[src/rtl/motoro3_pkg.sv]
// Shared types and the commutation step table for the motoro3 three-phase commutator.
// MOTORO3_COMMUTATOR_BRAKE_EN adds the BRAKE state to the FSM enum.
package motoro3_pkg;

   typedef enum logic [2:0] {
      ST_IDLE,
      ST_ALIGN,
      ST_RUN,
      ST_DEAD
`ifdef MOTORO3_COMMUTATOR_BRAKE_EN
      , ST_BRAKE
`endif
   } state_t;

   localparam logic [1:0] PH_A = 2'd0;
   localparam logic [1:0] PH_B = 2'd1;
   localparam logic [1:0] PH_C = 2'd2;

   // Indexed by step 0..5 (rightmost entry is step 0); the third phase floats.
   localparam logic [5:0][1:0] STEP_HI = {PH_C, PH_C, PH_B, PH_B, PH_A, PH_A};
   localparam logic [5:0][1:0] STEP_LO = {PH_B, PH_A, PH_A, PH_C, PH_C, PH_B};

   function automatic logic [2:0] step_next(input logic [2:0] s, input logic d);
      if (d) return (s == 3'd5) ? 3'd0 : s + 3'd1;
      else   return (s == 3'd0) ? 3'd5 : s - 3'd1;
   endfunction

   function automatic logic [2:0] phase_bit(input logic [1:0] ph);
      return 3'b001 << ph;
   endfunction

endpackage

[src/rtl/motoro3_pwm_gen.sv]
// Free-running PWM: counter 0..period, duty latched at wrap so a duty change never
// glitches the current period.
module motoro3_pwm_gen
   import motoro3_pkg::*;
#(
   parameter int PWM_W = 8
) (
   input  logic             i_clk,
   input  logic             i_rst,
   input  logic [PWM_W-1:0] i_duty,
   input  logic [PWM_W-1:0] i_period,
   output logic             o_pwm
);

   logic [PWM_W-1:0] r_cnt;
   logic [PWM_W-1:0] r_duty_lat;
   logic             r_pwm;
   logic             w_wrap;

   // >= also recovers cleanly when period is lowered below the running count
   assign w_wrap = (r_cnt >= i_period);

   always_ff @(posedge i_clk) begin
      if (i_rst) begin
         r_cnt      <= '0;
         r_duty_lat <= '0;
         r_pwm      <= 1'b0;
      end else begin
         r_cnt <= w_wrap ? '0 : r_cnt + PWM_W'(1);
         if (w_wrap) r_duty_lat <= i_duty;
         r_pwm <= (r_cnt < r_duty_lat);
      end
   end

   assign o_pwm = r_pwm;

endmodule

[src/rtl/motoro3_commutator.sv]
// Six-step BLDC commutator: align dwell, dead-time between steps, optional low-side brake
// (enabled by MOTORO3_COMMUTATOR_BRAKE_EN). Outputs are registered from the current state.
//
//   state    | meaning
//   ST_IDLE  | all drivers off, waiting for start
//   ST_ALIGN | step 0 applied for ALIGN_CYC cycles to park the rotor
//   ST_RUN   | current step applied, waiting for stepPulse
//   ST_DEAD  | all drivers off for DEAD_CYC cycles, then step advances
//   ST_BRAKE | all low sides on (brake build only)
module motoro3_commutator
   import motoro3_pkg::*;
#(
   parameter int PWM_W     = 8,
   parameter int DEAD_CYC  = 10,
   parameter int ALIGN_CYC = 1000
) (
   input  logic             clk,
   input  logic             rst,
   input  logic             start,
   input  logic             stop,
   input  logic             brake,
   input  logic             dir,
   input  logic             stepPulse,
   input  logic [PWM_W-1:0] duty,
   input  logic [PWM_W-1:0] period,
   output logic             pwm,
   output logic [2:0]       mosEnable,
   output logic [2:0]       h1_L0,
   output logic [2:0]       forceLow,
   output logic [2:0]       step,
   output logic             running
);

   localparam int TMR_MAX = (ALIGN_CYC > DEAD_CYC) ? ALIGN_CYC : DEAD_CYC;
   localparam int TMR_W   = $clog2(TMR_MAX + 1);

   state_t           r_state;
   logic [2:0]       r_step;
   logic [TMR_W-1:0] r_tmr;
   logic [2:0]       r_mos;
   logic [2:0]       r_h1;
   logic [2:0]       r_step_o;
   logic             r_run;

   motoro3_pwm_gen #(.PWM_W(PWM_W)) u_pwm (
      .i_clk    (clk),
      .i_rst    (rst),
      .i_duty   (duty),
      .i_period (period),
      .o_pwm    (pwm)
   );

`ifdef MOTORO3_COMMUTATOR_BRAKE_EN
   logic [2:0] r_force;
   assign forceLow = r_force;
`else
   logic w_unused_brake;
   assign w_unused_brake = brake;
   assign forceLow       = 3'b000;
`endif

   always_ff @(posedge clk) begin
      if (rst) begin
         r_state  <= ST_IDLE;
         r_step   <= 3'd0;
         r_tmr    <= '0;
         r_mos    <= 3'b000;
         r_h1     <= 3'b000;
         r_step_o <= 3'd0;
         r_run    <= 1'b0;
`ifdef MOTORO3_COMMUTATOR_BRAKE_EN
         r_force  <= 3'b000;
`endif
      end else begin
         // output decode of the state/step held before this edge
         r_step_o <= r_step;
         r_mos    <= 3'b000;
         r_h1     <= 3'b000;
         r_run    <= 1'b0;
`ifdef MOTORO3_COMMUTATOR_BRAKE_EN
         r_force  <= 3'b000;
`endif
         case (r_state)
            ST_ALIGN, ST_RUN: begin
               r_mos <= phase_bit(STEP_HI[r_step]) | phase_bit(STEP_LO[r_step]);
               r_h1  <= phase_bit(STEP_HI[r_step]);
               r_run <= 1'b1;
            end
            ST_DEAD: r_run <= 1'b1;
`ifdef MOTORO3_COMMUTATOR_BRAKE_EN
            ST_BRAKE: begin
               r_mos   <= 3'b111;
               r_force <= 3'b111;
            end
`endif
            default: ;
         endcase

         if (stop) begin
            r_state <= ST_IDLE;
`ifdef MOTORO3_COMMUTATOR_BRAKE_EN
         end else if (brake && (r_state != ST_IDLE)) begin
            r_state <= ST_BRAKE;
`endif
         end else begin
            case (r_state)
               ST_IDLE: if (start) begin
                  r_state <= ST_ALIGN;
                  r_step  <= 3'd0;
                  r_tmr   <= TMR_W'(ALIGN_CYC - 1);
               end
               ST_ALIGN: begin
                  if (r_tmr == '0) r_state <= ST_RUN;
                  else             r_tmr   <= r_tmr - TMR_W'(1);
               end
               ST_RUN: if (stepPulse) begin
                  r_state <= ST_DEAD;
                  r_tmr   <= TMR_W'(DEAD_CYC - 1);
               end
               ST_DEAD: begin
                  if (r_tmr == '0) begin
                     r_state <= ST_RUN;
                     r_step  <= step_next(r_step, dir);
                  end else begin
                     r_tmr <= r_tmr - TMR_W'(1);
                  end
               end
               default: r_state <= ST_IDLE;
            endcase
         end
      end
   end

   assign mosEnable = r_mos;
   assign h1_L0     = r_h1;
   assign step      = r_step_o;
   assign running   = r_run;

endmodule

[config.mk]
export PLATFORM = asap7
export DESIGN_NAME = motoro3_commutator
export DESIGN_NICKNAME = d
export VERILOG_FILES = /design/src/rtl/motoro3_pkg.sv /design/src/rtl/motoro3_pwm_gen.sv /design/src/rtl/motoro3_commutator.sv
export SDC_FILE = /design/constraint.sdc
export NUM_CORES = 1
export LEC_CHECK = 0
export BUFFER_PORTS_ARGS = -buffer_cell BUFx2_ASAP7_75t_R
export CAP_MARGIN = 20
export CORE_UTILIZATION = 62
export CORNER = TC
export DETAILED_ROUTE_END_ITERATION = 16
export GPL_TIMING_DRIVEN = 0
export MAX_ROUTING_LAYER = M5
export PLACE_DENSITY = 0.83
export SETUP_SLACK_MARGIN = 2.0
export SLEW_MARGIN = 20
export SYNTH_ARGS = -nofsm -noshare
export SYNTH_HDL_FRONTEND = slang
export SYNTH_SLANG_ARGS = --single-unit
[constraint.sdc]
# times in ps, capacitances in fF
create_clock -name clk -period 660 [get_ports clk]
set_clock_uncertainty 5 [all_clocks]
set_input_delay 0 -clock clk [delete_from_list [all_inputs] [get_ports clk]]
set_output_delay 0 -clock clk [all_outputs]
set_load 0.5 [all_outputs]
# Word level (Yosys, flattened, before mapping)
# Memory sizes are Yosys's and may differ from the RTL's. A register that Yosys moved wholly into a read port is not among the register bits.
# Index checks and enable logic that the tools add are counted.
# W data, S select, Z words.
[word_totals] ff_bits=43 romBits=32 inputBits=23 out_inout_bits=14 elab_cells=68 mem_count=2
[classes] n_addsub=4 order_cmp=3 n_eq_ne=9 shifts=2 n_mux=21 n_bitwise=3 reduce_logical=14
[memory_table] memory="(no name shown)" depth=8 word_bits=2 read_ports=1 rd_ports_with_merged_regs=1 write_ports=0 line="motoro3_commutator.sv:86" source="r_h1 <= phase_bit(STEP_HI[r_step]);"
[memory_table] memory="(no name shown)" depth=8 word_bits=2 read_ports=1 rd_ports_with_merged_regs=1 write_ports=0 line="motoro3_commutator.sv:85" source="r_mos <= phase_bit(STEP_HI[r_step]) | phase_bit(STEP_LO[r_step]);"
[op_table] operator="$mux W3" count=12
[op_table] operator="$mux W10" count=3
[op_table] operator="$pmux W10 S3" count=1
[op_table] operator="$logic_not A10 Y1" count=1
[op_table] operator="$reduce_or A2 Y1" count=5
[op_table] operator="$sub A10 B1 Y10 const B" count=1
[op_table] operator="$pmux W3 S3" count=1
[op_table] operator="$add A8 B1 Y8 const B" count=1
[op_table] operator="$ge A8 B8 Y1" count=1
[op_table] operator="$lt A8 B8 Y1" count=1
[op_table] operator="$ne A2 B2 Y1 const B" count=4
[op_table] operator="$eq A3 B2 Y1 const B" count=2
[op_table] operator="$logic_not A3 Y1" count=2
[op_table] operator="$pmux W3 S2" count=1
[op_table] operator="$shl A1 B2 Y3 const A" count=2
[op_table] operator="$reduce_and A5 Y1" count=1
[op_table] operator="$lt A3 B4 Y1 const B" count=1
[op_table] operator="$mux W2" count=2
[op_table] operator="$reduce_and A4 Y1" count=1
[op_table] operator="$add A3 B1 Y3 const B" count=1
[op_table] operator="$eq A3 B1 Y1 const B" count=1
[op_table] operator="$eq A3 B3 Y1 const B" count=1
[op_table] operator="$or A3 B3 Y3" count=1
[op_table] operator="$reduce_and A3 Y1" count=1
[op_table] operator="other kinds (7)" count=8

# Longest topological paths before layout
# Gate-level depths: netlist (run 1).
[depth] word_depth=7 ltp_mapped=7 mapped_depth_nobuf=6

# By module
# From an unflattened synthesis (run 1), not the netlist that was laid out.
[unflattened] cells_unflattened=268 hier_area_um2=34.321
[modules_own_cells] mod="motoro3_commutator" n_inst=1 cells_per_inst=172 area_each_um2=21.010 seq_area_each_um2=8.456
[modules_own_cells] mod="motoro3_pwm_gen" n_inst=1 cells_per_inst=96 area_each_um2=13.312 seq_area_each_um2=4.957

# Least setup slack after synthesis (run 1)
# No wires, ideal clock.
[synth_timing] kind="reg-to-reg" startpoint="register u_pwm.r_cnt[6]" endpoint="register u_pwm.r_duty_lat[7]" setup_ps=20.1 arrival_ps=263.8 required_time_ps=634.9 setup_slack_ps=371.1 stages_incl_launch_ff=8 n_path_buf=1 period_less_slack_ps=288.9 path_cell_list="DFFHQNx1 -> XNOR2x2 -> OR4x1 -> AO21x1 -> AND2x2 -> BUFx3 -> NAND2x1 -> OA211x2"
[synth_via] elab_chain_cells=1
[synth_rtl] item="from (decl)" line="motoro3_pwm_gen.sv:15" source="logic [PWM_W-1:0] r_cnt;"
[synth_rtl] item="from (signal assigned)" line="motoro3_pwm_gen.sv:29" source="r_cnt <= w_wrap ? '0 : r_cnt + PWM_W'(1);"
[synth_rtl] item="$ge A8 B8 Y1" line="motoro3_pwm_gen.sv:21" source="assign w_wrap = (r_cnt >= i_period);"
[synth_rtl] item="to (signal assigned)" line="motoro3_pwm_gen.sv:30" source="if (w_wrap) r_duty_lat <= i_duty;"
[synth_rtl] item="to (decl)" line="motoro3_pwm_gen.sv:16" source="logic [PWM_W-1:0] r_duty_lat;"
# Every way passes these cells.
# A chain may end at the register's enable or synchronous reset.

# Worst setup path after layout (run 1)
[layout_timing] startpoint="register u_pwm.r_cnt[6]" endpoint="register u_pwm.r_duty_lat[6]"
# The elaborated chain is that of the path after synthesis.

==> metrics, run 1 <==
Worst Hold Path Cells 4; final hold violation count 0; overall overflow remaining after global route 0; Die X 9.38 µm; Via-to-Cell Ratio 6.30; Clock Tree Buf Depth 2; cell-by-cell listing of the critical path XNOR2x2, OR4x1, AO21x1, AND2x2, BUFx3, NAND2x1, OA211x2, BUFx2; Nets 352; maximum cell stage delay along the critical path 76 ps; Avg Cell Area, Syn 0.131 µm²; sum of M4 wire segment lengths after detailed routing 37 µm; maximum number of pins on one net before global-route repair 16; count of TritonRoute iterations in the first routing pass 3; headroom to the max-slew limit 80.8%; worst hold path type input pin to register; overall die height 9.38 µm; count of final max-slew check failures 0; PnR Total Power 159 µW; run status finished, final reports clean; CTS clock-pin slew for the worst setup and hold paths 45 ps; Total Negative Setup Slacks 0 ps; Synth Register Bits 46; setup repair bufs after CTS 0; Worst VDD drop 1.16 mV; total vias in the final route 2418; initial core utilization 63.1%; final non-filler cell area 40.7 µm²; count of non-filler cells in the finished layout 384; Max H-tree Level 2; leakage component of the power 37.5 nW; type of the worst setup path register to register; library cell used as clock root buffer BUFx2_ASAP7_75t_R; port bufs 31; Die ar. 88.0 µm²; Post-DRT Antenna Nets 0; largest fanout of any net on the critical path 10; M2 wire length 202 µm; worst r2r src u_pwm.r_cnt[6]; total number of placement rows 27; final critical-path setup slack 339 ps; Cells after Synth 258; dpl hpwl 400 µm; Final Routed Wirelength 540 µm; Hold Path Origin dir; ratio of cells with drive above 1 in the final layout 44.5%; number of remaining DRC errors 0; total clock buffers created by CTS 5; Fmax achieved 3120 MHz; First DRT Iteration DRCs 33; global-route wire length before repair 916 µm; arrival time of the worst setup path 367 ps; M3 Wirelength 275 µm; combined area of all synthesized cells 33.8 µm²; Avg WL per Cell 1.41 µm; placed standard-cell area 37.7 µm²; clock sinks 46; Skew-Pair Late Insertion Delay 56 ps; count of different cell masters after synthesis 38; maxcap violations 0; register area share after synthesis 39.7%; worst reg2reg path endpoint u_pwm.r_duty_lat[6]; cell depth of the worst flop-to-flop path 8; pre-CTS worst setup slack 356 ps; area overhead of the layout relative to synthesis 20.5%; post-layout util 76.1%; crit path time final 321 ps; smallest hold slack 3.59 ps; type of element launching the critical path register; Worst Setup End Kind register; period utilization 48.6%; count of inserted antenna diode cells 0; slew at the pin closest to its max-slew limit 61.6 ps; setup repair after global routing missed its margin false; Final setup violation count 0; Max stage delay cell, worst path DFFHQNx1_ASAP7_75t_R; number of global-route vias before repair 2347; required time at the endpoint of the critical path 706 ps; number of instances in the placed design 345; total core area 53.5 µm²; RePlAce Congestion 0.543; Register-to-Register Setup Slack 339 ps; overall routing resource usage 10.3%; destination of the worst hold path r_step[2]; number of placed I/O pins 37; CTS tree done; total number of yosys warnings 1; total power divided by cell area 3910 mW/mm²
report_power, final:
part	internal [mW]	switching (mW)	total, mW
Clock	0.0159	0.0282	0.0440
Combinational	0.0144	0.0125	0.0269
Sequential	0.0852	0.00321	0.0884
Total	0.116	0.0439	0.159
synthesized netlist by cell type, drive strengths merged:
library cell	count	share of area [%]
AO21	16	4.2
NAND3	1	0.47
AO31	1	0.69
XNOR2	3	1.4
BUF	11	2.7
AO221	1	0.43
TIELO	1	0.13
AND4	3	0.99
OR4	2	0.65
AOI211	2	1.0
OA22	3	1.3
MAJ	1	0.39
OA222	1	0.52
NOR3	1	0.47
OR3	11	2.8
OA31	1	0.65
NOR2	12	3.3
OA211	15	5.2
OAI22	2	0.86
INV	36	4.7
AO211	2	1.4
AND5	2	1.7
OR2	6	1.6
AOI21	5	1.7
OAI21	7	2.4
AND3	19	4.9
OA21	11	3.3
DFFHQN	46	40
AND2	13	3.4
AO22	5	1.9
NAND2	16	4.1
XOR2	2	0.95
layer usage:
layer	share of wire, %	global-route usage [%]
M5	4.4	3.24
M2	37	16.2
M6	0	-
M4	6.9	2.39
M7	0	-
M3	51	16.6
critical path, delay by kind of cell, from the launching register on:
family	cells	cell delay [ps]
and+or+nand+nor	3	83
xor gates and xnor gates	1	44
buffers and inverters	2	50
AOI/OAI and AO/OA	2	53
DFF	1	76
state kept, by name, summed over array words and instances (netlist names), named ones only:
name,count
h1_L0,3
mosEnable,3
r_state,2
r_step,3
r_tmr,10
running,1
step,3
u_pwm.o_pwm,1
u_pwm.r_cnt,8
u_pwm.r_duty_lat,8
cells in the final DEF, fill, tap and decap left out, types with 2 or more instances in the layout:
master,synthesis,layout
AO21x1_ASAP7_75t_R,15,15
AOI211x1_ASAP7_75t_R,2,2
BUFx3_ASAP7_75t_R,2,2
AO22x1_ASAP7_75t_R,5,5
BUFx2_ASAP7_75t_R,8,75
NOR2x1_ASAP7_75t_R,11,11
OR3x1_ASAP7_75t_R,11,11
AND4x2_ASAP7_75t_R,2,2
AND5x2_ASAP7_75t_R,2,2
DFFHQNx1_ASAP7_75t_R,46,46
AND2x2_ASAP7_75t_R,13,13
AO211x2_ASAP7_75t_R,2,2
OA22x2_ASAP7_75t_R,3,3
XOR2x2_ASAP7_75t_R,2,2
OA21x2_ASAP7_75t_R,11,11
OAI22x1_ASAP7_75t_R,2,2
OR2x2_ASAP7_75t_R,6,6
OA211x2_ASAP7_75t_R,15,15
NAND2x1_ASAP7_75t_R,16,16
AND3x1_ASAP7_75t_R,19,19
TIELOx1_ASAP7_75t_R,1,3
AOI21x1_ASAP7_75t_R,5,5
OAI21x1_ASAP7_75t_R,7,7
XNOR2x2_ASAP7_75t_R,3,3
INVx1_ASAP7_75t_R,36,36
what timing repair did:
| action | CTS | global route |
|---|---|---|
| hold buffers | 30 | 1 |
| resized for setup | 0 | 0 |
| hold endpoints to repair | 25 | 2 |
logic make-up (layout without fill, tap and decap cells):
kind of cell | Yosys count | after routing | share of synthesized area (%)
AOI/OAI and AO/OA | 72 | 72 | 25.6
xor gates and xnor gates | 5 | 5 | 2.37
adders and majority gates | 1 | 1 | 0.388
buffers and inverters | 47 | 117 | 7.34
DFF | 46 | 46 | 39.7
other | 1 | 3 | 0.129
and+or+nand+nor | 86 | 86 | 24.4
area by class of cell:
class	instances	area (µm²)
Timing Repair Buffer	62	4.52
Clock buffer	6	0.569
Fill cell	278	12.8
Clock inverter	2	0.190
Multi-Input combinational cell	164	17.8
Buffer	11	0.904
Sequential cell	46	13.4
Inverter	36	1.57
Tap cell	54	1.57
Tie cell	3	0.131
how the worst max path moves through the flow:
stage | start | to | cells past startpoint
floorplan | u_pwm.r_cnt[6] | u_pwm.r_duty_lat[7] | 7
global placement | u_pwm.r_cnt[6] | u_pwm.r_duty_lat[6] | 7
detailed placement | u_pwm.r_cnt[6] | u_pwm.r_duty_lat[6] | 7
CTS | u_pwm.r_cnt[6] | u_pwm.r_duty_lat[6] | 8
global route | u_pwm.r_cnt[6] | u_pwm.r_duty_lat[7] | 8
finish | u_pwm.r_cnt[6] | u_pwm.r_duty_lat[6] | 8
No activity file was read; power rests on OpenSTA's default activity.
==> run 2: changes to the inputs <==
--- a/config.mk
+++ b/config.mk
@@ -7,12 +7,12 @@
 export LEC_CHECK = 0
 export BUFFER_PORTS_ARGS = -buffer_cell BUFx2_ASAP7_75t_R
 export CAP_MARGIN = 20
-export CORE_UTILIZATION = 62
+export CORE_UTILIZATION = 52
 export CORNER = TC
 export DETAILED_ROUTE_END_ITERATION = 16
 export GPL_TIMING_DRIVEN = 0
 export MAX_ROUTING_LAYER = M5
-export PLACE_DENSITY = 0.83
+export PLACE_DENSITY = 0.74
 export SETUP_SLACK_MARGIN = 2.0
 export SLEW_MARGIN = 20
 export SYNTH_ARGS = -nofsm -noshare
==> constraint.sdc (replaced) <==
# times in ps, capacitances in fF
create_clock -name clk -period 289 [get_ports clk]
set_clock_uncertainty 5 [all_clocks]
set_input_delay 0 -clock clk [delete_from_list [all_inputs] [get_ports clk]]
set_output_delay 0 -clock clk [all_outputs]
set_load 0.5 [all_outputs]
==> run 2 against run 1 <==
  * Non-clock buffer count up 18
  * Utilization down 7.3 points
  * Sequential power rose by 130%
  * Die area rose by 15%
  * Worst hold slack worse by 1.5 ps
  * Largest cell class unchanged
==> metrics, run 2 (synthesis results as in run 1) <==
Via-to-Cell Ratio 5.96 (was 6.30); overall die height 10.1 µm (was 9.38 µm); Clock Tree Buf Depth 2 (unchanged); total clock buffers created by CTS 5 (unchanged); Logic pwr share 17.8% (was 16.9%); Final setup violation count 0 (unchanged); largest fanout of any net on the critical path 10 (unchanged); area overhead of the layout relative to synthesis 27.4% (was 20.5%); worst hold path type input pin to register (unchanged); Nets 370 (was 352); required time at the endpoint of the critical path 341 ps (was 706 ps); overall overflow remaining after global route 0 (unchanged); number of remaining DRC errors 0 (unchanged); final non-filler cell area 43.0 µm² (was 40.7 µm²); overall routing resource usage 9.37% (was 10.3%); type of the worst setup path register to register (unchanged); maximum number of pins on one net before global-route repair 16 (unchanged); total vias in the final route 2418 (unchanged); count of final max-slew check failures 0 (unchanged); RePlAce Congestion 0.535 (was 0.543); period utilization 98.7% (was 48.6%); cell-by-cell listing of the critical path XNOR2x2, OR4x1, AO21x1, AND2x4, BUFx6f, OA211x2, BUFx2 (was XNOR2x2, OR4x1, AO21x1, AND2x2, BUFx3, NAND2x1, OA211x2, BUFx2); count of inserted antenna diode cells 0 (unchanged); total power divided by cell area 9390 mW/mm² (was 3910 mW/mm²); maxcap violations 0 (unchanged); reported net switching power 102 µW (was 43.9 µW); total core area 62.6 µm² (was 53.5 µm²); Avg WL per Cell 1.42 µm (was 1.41 µm); slew at the pin closest to its max-slew limit 61.4 ps (was 61.6 ps); global-route wire length before repair 954 µm (was 916 µm); area of the multi-input gates 18.0 µm² (was 17.8 µm²); internal power contribution 302 µW (was 116 µW); Post-DRT Antenna Nets 0 (unchanged); clock sinks 46 (unchanged); Max H-tree Level 2 (unchanged); arrival time of the worst setup path 338 ps (was 367 ps); crit path time final 285 ps (was 321 ps); leading cell types in the layout, fill and taps excluded BUFx2_ASAP7_75t_R, DFFHQNx1_ASAP7_75t_R, INVx1_ASAP7_75t_R (unchanged); count of TritonRoute iterations in the first routing pass 3 (unchanged); number of instances in the placed design 349 (was 345); Reg power frac 49.3% (was 55.5%); largest registers r_tmr x10, u_pwm.r_cnt x8, u_pwm.r_duty_lat x8 (unchanged); Worst Setup End Kind register (unchanged); setup repair after global routing missed its margin true (was false); headroom to the max-slew limit 80.8% (about the same); Worst VDD drop 2.84 mV (was 1.16 mV); count of non-filler cells in the finished layout 406 (was 384); Skew-Pair Late Insertion Delay 57 ps (was 56 ps); dpl hpwl 418 µm (was 400 µm); placed standard-cell area 37.8 µm² (was 37.7 µm²); CTS tree done (unchanged); max reg flops 10 (unchanged); CTS clock-pin slew for the worst setup and hold paths 45 ps (about the same); library cell used as clock root buffer BUFx2_ASAP7_75t_R (unchanged); Fmax achieved 3510 MHz (was 3120 MHz); First DRT Iteration DRCs 42 (was 33); port bufs 31 (unchanged); Max stage delay cell, worst path DFFHQNx1_ASAP7_75t_R (unchanged); type of element launching the critical path register (unchanged); PnR Total Power 404 µW (was 159 µW); family of cells with the greatest summed delay on the critical path simple AND/OR/NAND/NOR gates (unchanged); Seq. cell area 13.4 µm² (about the same); final hold violation count 0 (unchanged); Die ar. 101 µm² (was 88.0 µm²); part of the power in the clock network 32.9% (was 27.6%); maximum cell stage delay along the critical path 65 ps (was 76 ps); Largest Register r_tmr (unchanged); leakage component of the power 41.7 nW (was 37.5 nW); total number of placement rows 29 (was 27); run status finished, final reports clean (unchanged); net switching fraction of the power 25.2% (was 27.5%); # fillers 352 (was 278); initial core utilization 54.0% (was 63.1%); worst path bufs/invs 2 (unchanged); ratio of cells with drive above 1 in the final layout 48.3% (was 44.5%); Total Negative Setup Slacks 0 ps (unchanged); number of placed I/O pins 37 (unchanged); most common cell after layout, fill and taps aside BUFx2_ASAP7_75t_R (unchanged); number of global-route vias before repair 2369 (was 2347); Die X 10.1 µm (was 9.38 µm); Final Routed Wirelength 576 µm (was 540 µm); Register-to-Register Setup Slack 4 ps (was 339 ps)
## run 2: cell types whose count changed in the layout (fill, tap and decap cells not counted), sizes merged
cell | before | now
INV | 38 | 37
BUF | 79 | 98
## run 2: path summary, 6_finish.rpt
path	from	endpoint	depth (start not counted)
worst min register to register	register	h1_L0[1]	1
worst max-delay path	u_pwm.r_cnt[7]	u_pwm.r_duty_lat[0]	7
worst min-delay path	dir	r_step[2]	4
worst max register to register	u_pwm.r_cnt[7]	u_pwm.r_duty_lat[0]	7
## run 2: per-stage QoR
step                      hold slack [ps]  util, %  setup WS (ps)
after floorplan                      14.4        -           2.21
after global placement               19.9     60.5          -11.0
after detailed placement             20.6     60.5          -13.2
after CTS                           0.590     67.4           1.66
after global routing                0.567     68.8           1.95
final                                2.09     68.8           3.82
## run 2: tightest hold or removal path, cell delays in order
cell and delay, ps:
BUFx2_ASAP7_75t_R 20, OR3x1_ASAP7_75t_R 29, AND3x1_ASAP7_75t_R 17, AO211x2_ASAP7_75t_R 19
## run 2: cell type report
class | instances | area share [%]
Sequential cell | 46 | 31.2
Inverter | 36 | 3.66
Tap cell | 58 | 3.93
Clock buffer | 7 | 2.34
Clock inverter | 1 | 0.237
Timing Repair Buffer | 80 | 14.2
Multi-Input combinational cell | 164 | 41.8
Buffer | 11 | 2.41
Tie cell | 3 | 0.305
## run 2: power groups by stage
stage	combinational (mW)	sequential, mW	clock, mW
3_5_place_dp	0.0560	0.211	0
5_1_grt	0.0748	0.200	0.139
2_1_floorplan	0.0454	0.210	0
4_1_cts	0.0673	0.200	0.135
6_report	0.0717	0.199	0.133
3_3_place_gp	0.0554	0.211	0
## run 2: timing repair
item | CTS | global route
endpoints found under the hold margin | 25 | 1
setup buffers | 11 | 7
hold buffers | 30 | 1
pin swaps | 0 | 2
endpoints found under the setup margin | 12 | 11
gates resized for setup | 2 | 5
## run 2: metal layers
metal  global-route usage (%)  vias up  wire length, µm
M1                          -     1057                -
M2                       13.8     1268              219
M3                       16.6       69              311
M4                       2.31       24               28
M5                       1.94        0               16
M6                          -        0                0
M7                          -        -                0
==> run 3: changes to the inputs <==
--- a/config.mk
+++ b/config.mk
@@ -7,12 +7,14 @@
 export LEC_CHECK = 0
 export BUFFER_PORTS_ARGS = -buffer_cell BUFx2_ASAP7_75t_R
 export CAP_MARGIN = 20
-export CORE_UTILIZATION = 52
+export CELL_PAD_IN_SITES_DETAIL_PLACEMENT = 2
+export CELL_PAD_IN_SITES_GLOBAL_PLACEMENT = 2
+export CORE_UTILIZATION = 34
 export CORNER = TC
 export DETAILED_ROUTE_END_ITERATION = 16
 export GPL_TIMING_DRIVEN = 0
 export MAX_ROUTING_LAYER = M5
-export PLACE_DENSITY = 0.74
+export PLACE_DENSITY = 0.73
 export SETUP_SLACK_MARGIN = 2.0
 export SLEW_MARGIN = 20
 export SYNTH_ARGS = -nofsm -noshare
==> constraint.sdc (replaced) <==
# times in ps, capacitances in fF
create_clock -name clk -period 230 [get_ports clk]
set_clock_uncertainty 5 [all_clocks]
set_input_delay 0 -clock clk [delete_from_list [all_inputs] [get_ports clk]]
set_output_delay 0 -clock clk [all_outputs]
set_load 0.5 [all_outputs]
==> run 3 against run 2 <==
  * The run now ends with negative setup slack unresolved
  * Critical path depth decreased by 1
  * Non-clock buffer count increased by 23
  * Worst hold slack improved by 0.84 ps
  * Largest power group unchanged
==> metrics, run 3 (synthesis results as in run 1) <==
run status complete, but fails checks (was finished, final reports clean); violated checks negative setup slack; Largest Register r_tmr (unchanged); Max H-tree Level 2 (unchanged); area overhead of the layout relative to synthesis 36.3% (was 27.4%); Worst Setup End Kind register (unchanged); Skew-Pair Late Insertion Delay 57 ps (about the same); period utilization 122% (was 98.7%); RePlAce Congestion 0.511 (was 0.535); DR top layer M5 (unchanged); count of inserted antenna diode cells 0 (unchanged); startpoint of the worst setup timing path r_tmr[5] (was u_pwm.r_cnt[7]); leading cell types in the layout, fill and taps excluded BUFx2_ASAP7_75t_R, DFFHQNx1_ASAP7_75t_R, BUFx3_ASAP7_75t_R (was BUFx2_ASAP7_75t_R, DFFHQNx1_ASAP7_75t_R, INVx1_ASAP7_75t_R); type of element launching the critical path register (unchanged); CTS clock-pin slew for the worst setup and hold paths 43 ps (was 45 ps); leakage component of the power 46.8 nW (was 41.7 nW); total clock buffers created by CTS 5 (unchanged); most common cell after layout, fill and taps aside BUFx2_ASAP7_75t_R (unchanged); total number of placement rows 36 (was 29); crit path time final 280 ps (was 285 ps); First DRT Iteration DRCs 22 (was 42); overall routing resource usage 8.67% (was 9.37%); largest fanout of any net on the critical path 4 (was 10); Post-DRT Antenna Nets 0 (unchanged); CTS tree done (unchanged); number of remaining DRC errors 0 (unchanged); Die ar. 143 µm² (was 101 µm²); Nets 393 (was 370); PnR Total Power 477 µW (was 404 µW); maximum number of pins on one net before global-route repair 15 (was 16); Die X 12.0 µm (was 10.1 µm); Final setup violation count 37 (was 0); maxcap violations 0 (unchanged); M2 wire length 299 µm (was 219 µm); overall overflow remaining after global route 0 (unchanged); count of non-filler cells in the finished layout 443 (was 406); global-route wire length before repair 1.22 mm (was 954 µm); number of instances in the placed design 363 (was 349); Final Routed Wirelength 748 µm (was 576 µm); type of the worst setup path register to register (unchanged); number of placed I/O pins 37 (unchanged); Avg WL per Cell 1.69 µm (was 1.42 µm); capture point of the critical path r_tmr[6] (was u_pwm.r_duty_lat[0]); Register-to-Register Setup Slack -50 ps (was 4 ps); port bufs 31 (unchanged); library cell used as clock root buffer BUFx2_ASAP7_75t_R (unchanged); smallest hold slack 2.92 ps (was 2.09 ps); pre-CTS worst setup slack -74.2 ps (was -13.2 ps); final hold violation count 0 (unchanged); count of TritonRoute iterations in the first routing pass 3 (unchanged); worst hold path type input pin to register (unchanged); total core area 96.6 µm² (was 62.6 µm²); count of final max-slew check failures 0 (unchanged); worst reg2reg path endpoint r_tmr[6] (was u_pwm.r_duty_lat[0]); Clock Tree Buf Depth 2 (unchanged); dpl hpwl 498 µm (was 418 µm); number of global-route vias before repair 2728 (was 2369); M3 Wirelength 404 µm (was 311 µm); total power divided by cell area 10400 mW/mm² (was 9390 mW/mm²); Fmax achieved 3570 MHz (was 3510 MHz); final critical-path setup slack -49.7 ps (was 3.82 ps); largest registers r_tmr x10, u_pwm.r_cnt x8, u_pwm.r_duty_lat x8 (unchanged); sum of M4 wire segment lengths after detailed routing 24 µm (was 28 µm); Via-to-Cell Ratio 5.95 (was 5.96); max reg flops 10 (unchanged); ratio of cells with drive above 1 in the final layout 55.5% (was 48.3%); clock sinks 46 (unchanged); cell depth of the worst flop-to-flop path 6 (was 7); initial core utilization 35.0% (was 54.0%); required time at the endpoint of the critical path 267 ps (was 341 ps); slew at the pin closest to its max-slew limit 63.4 ps (was 61.4 ps); total vias in the final route 2638 (was 2418); arrival time of the worst setup path 317 ps (was 338 ps); Worst VDD drop 2.65 mV (was 2.84 mV); worst r2r src r_tmr[5] (was u_pwm.r_cnt[7]); headroom to the max-slew limit 80.2% (was 80.8%); setup repair after global routing missed its margin true (unchanged); overall die height 12.0 µm (was 10.1 µm)
run 3: cell count changes in the layout (fill, tap and decap cells not counted), sizes merged:
cell | before | now
BUF | 98 | 121
run 3: how the worst min path moves through the flow:
stage                  from                   to  slack [ps]  depth (start not counted)
finish                  dir            r_step[2]           3                          4
detailed placement      rst              step[0]          23                          2
CTS                     dir            r_step[2]         0.9                          4
global route            dir            r_step[2]           1                          4
floorplan           duty[0]  u_pwm.r_duty_lat[0]          14                          1
global placement        rst              step[0]          22                          2
run 3: routing by layer:
| metal | vias to the layer above | GRT usage (%) |
|---|---|---|
| M1 | 1103 | - |
| M2 | 1454 | 13.4 |
| M3 | 53 | 15.3 |
| M4 | 28 | 1.73 |
| M5 | 0 | 1.49 |
| M6 | 0 | - |
| M7 | - | - |
run 3: what timing repair did:
item / 4_1_cts / 5_1_grt
pin swaps: 20 / 25
setup endpoints to repair: 38 / 38
hold endpoints to repair: 24 / 0
resized for setup: 24 / 6
setup buffers: 35 / 8
hold buffers: 31 / 0
gates cloned: 2 / 0
run 3: worst max-delay path, cell delays in order, from the launching register on:
cell	delay [ps]
DFFHQNx1_ASAP7_75t_R	67
AND5x2_ASAP7_75t_R	41
AND3x2_ASAP7_75t_R	24
OR3x2_ASAP7_75t_R	45
OR3x1_ASAP7_75t_R	44
OA21x2_ASAP7_75t_R	26
OAI22x1_ASAP7_75t_R	12
run 3: per-stage QoR:
step                TNS [ps]  instance area, µm²  util [%]
floorplan               -767                34.2         -
global placement       -1283                38.5      39.9
detailed placement     -1310                38.5      39.9
CTS                     -963                45.3      46.9
global route           -1276                46.0      47.7
finish                 -1031                46.0      47.7
run 3: layout make-up:
type / count / area, µm²
plain buffers: 10 / 0.948
clock buffers: 7 / 0.598
clock inverters: 1 / 0.102
fillers: 662 / 50.5
inverters: 36 / 1.65
multi-input cells: 164 / 18.6
flip-flops and latches: 46 / 13.5
well taps: 72 / 2.10
tie cells: 3 / 0.131
repair buffers: 104 / 8.49
run 3: report_power, final:
part / internal (mW) / leakage, nW / total, mW / switching [mW]
Sequential: 0.245 / 10.4 / 0.250 / 0.00545
Clock: 0.0409 / 0.742 / 0.121 / 0.0803
Combinational: 0.0591 / 35.7 / 0.105 / 0.0461
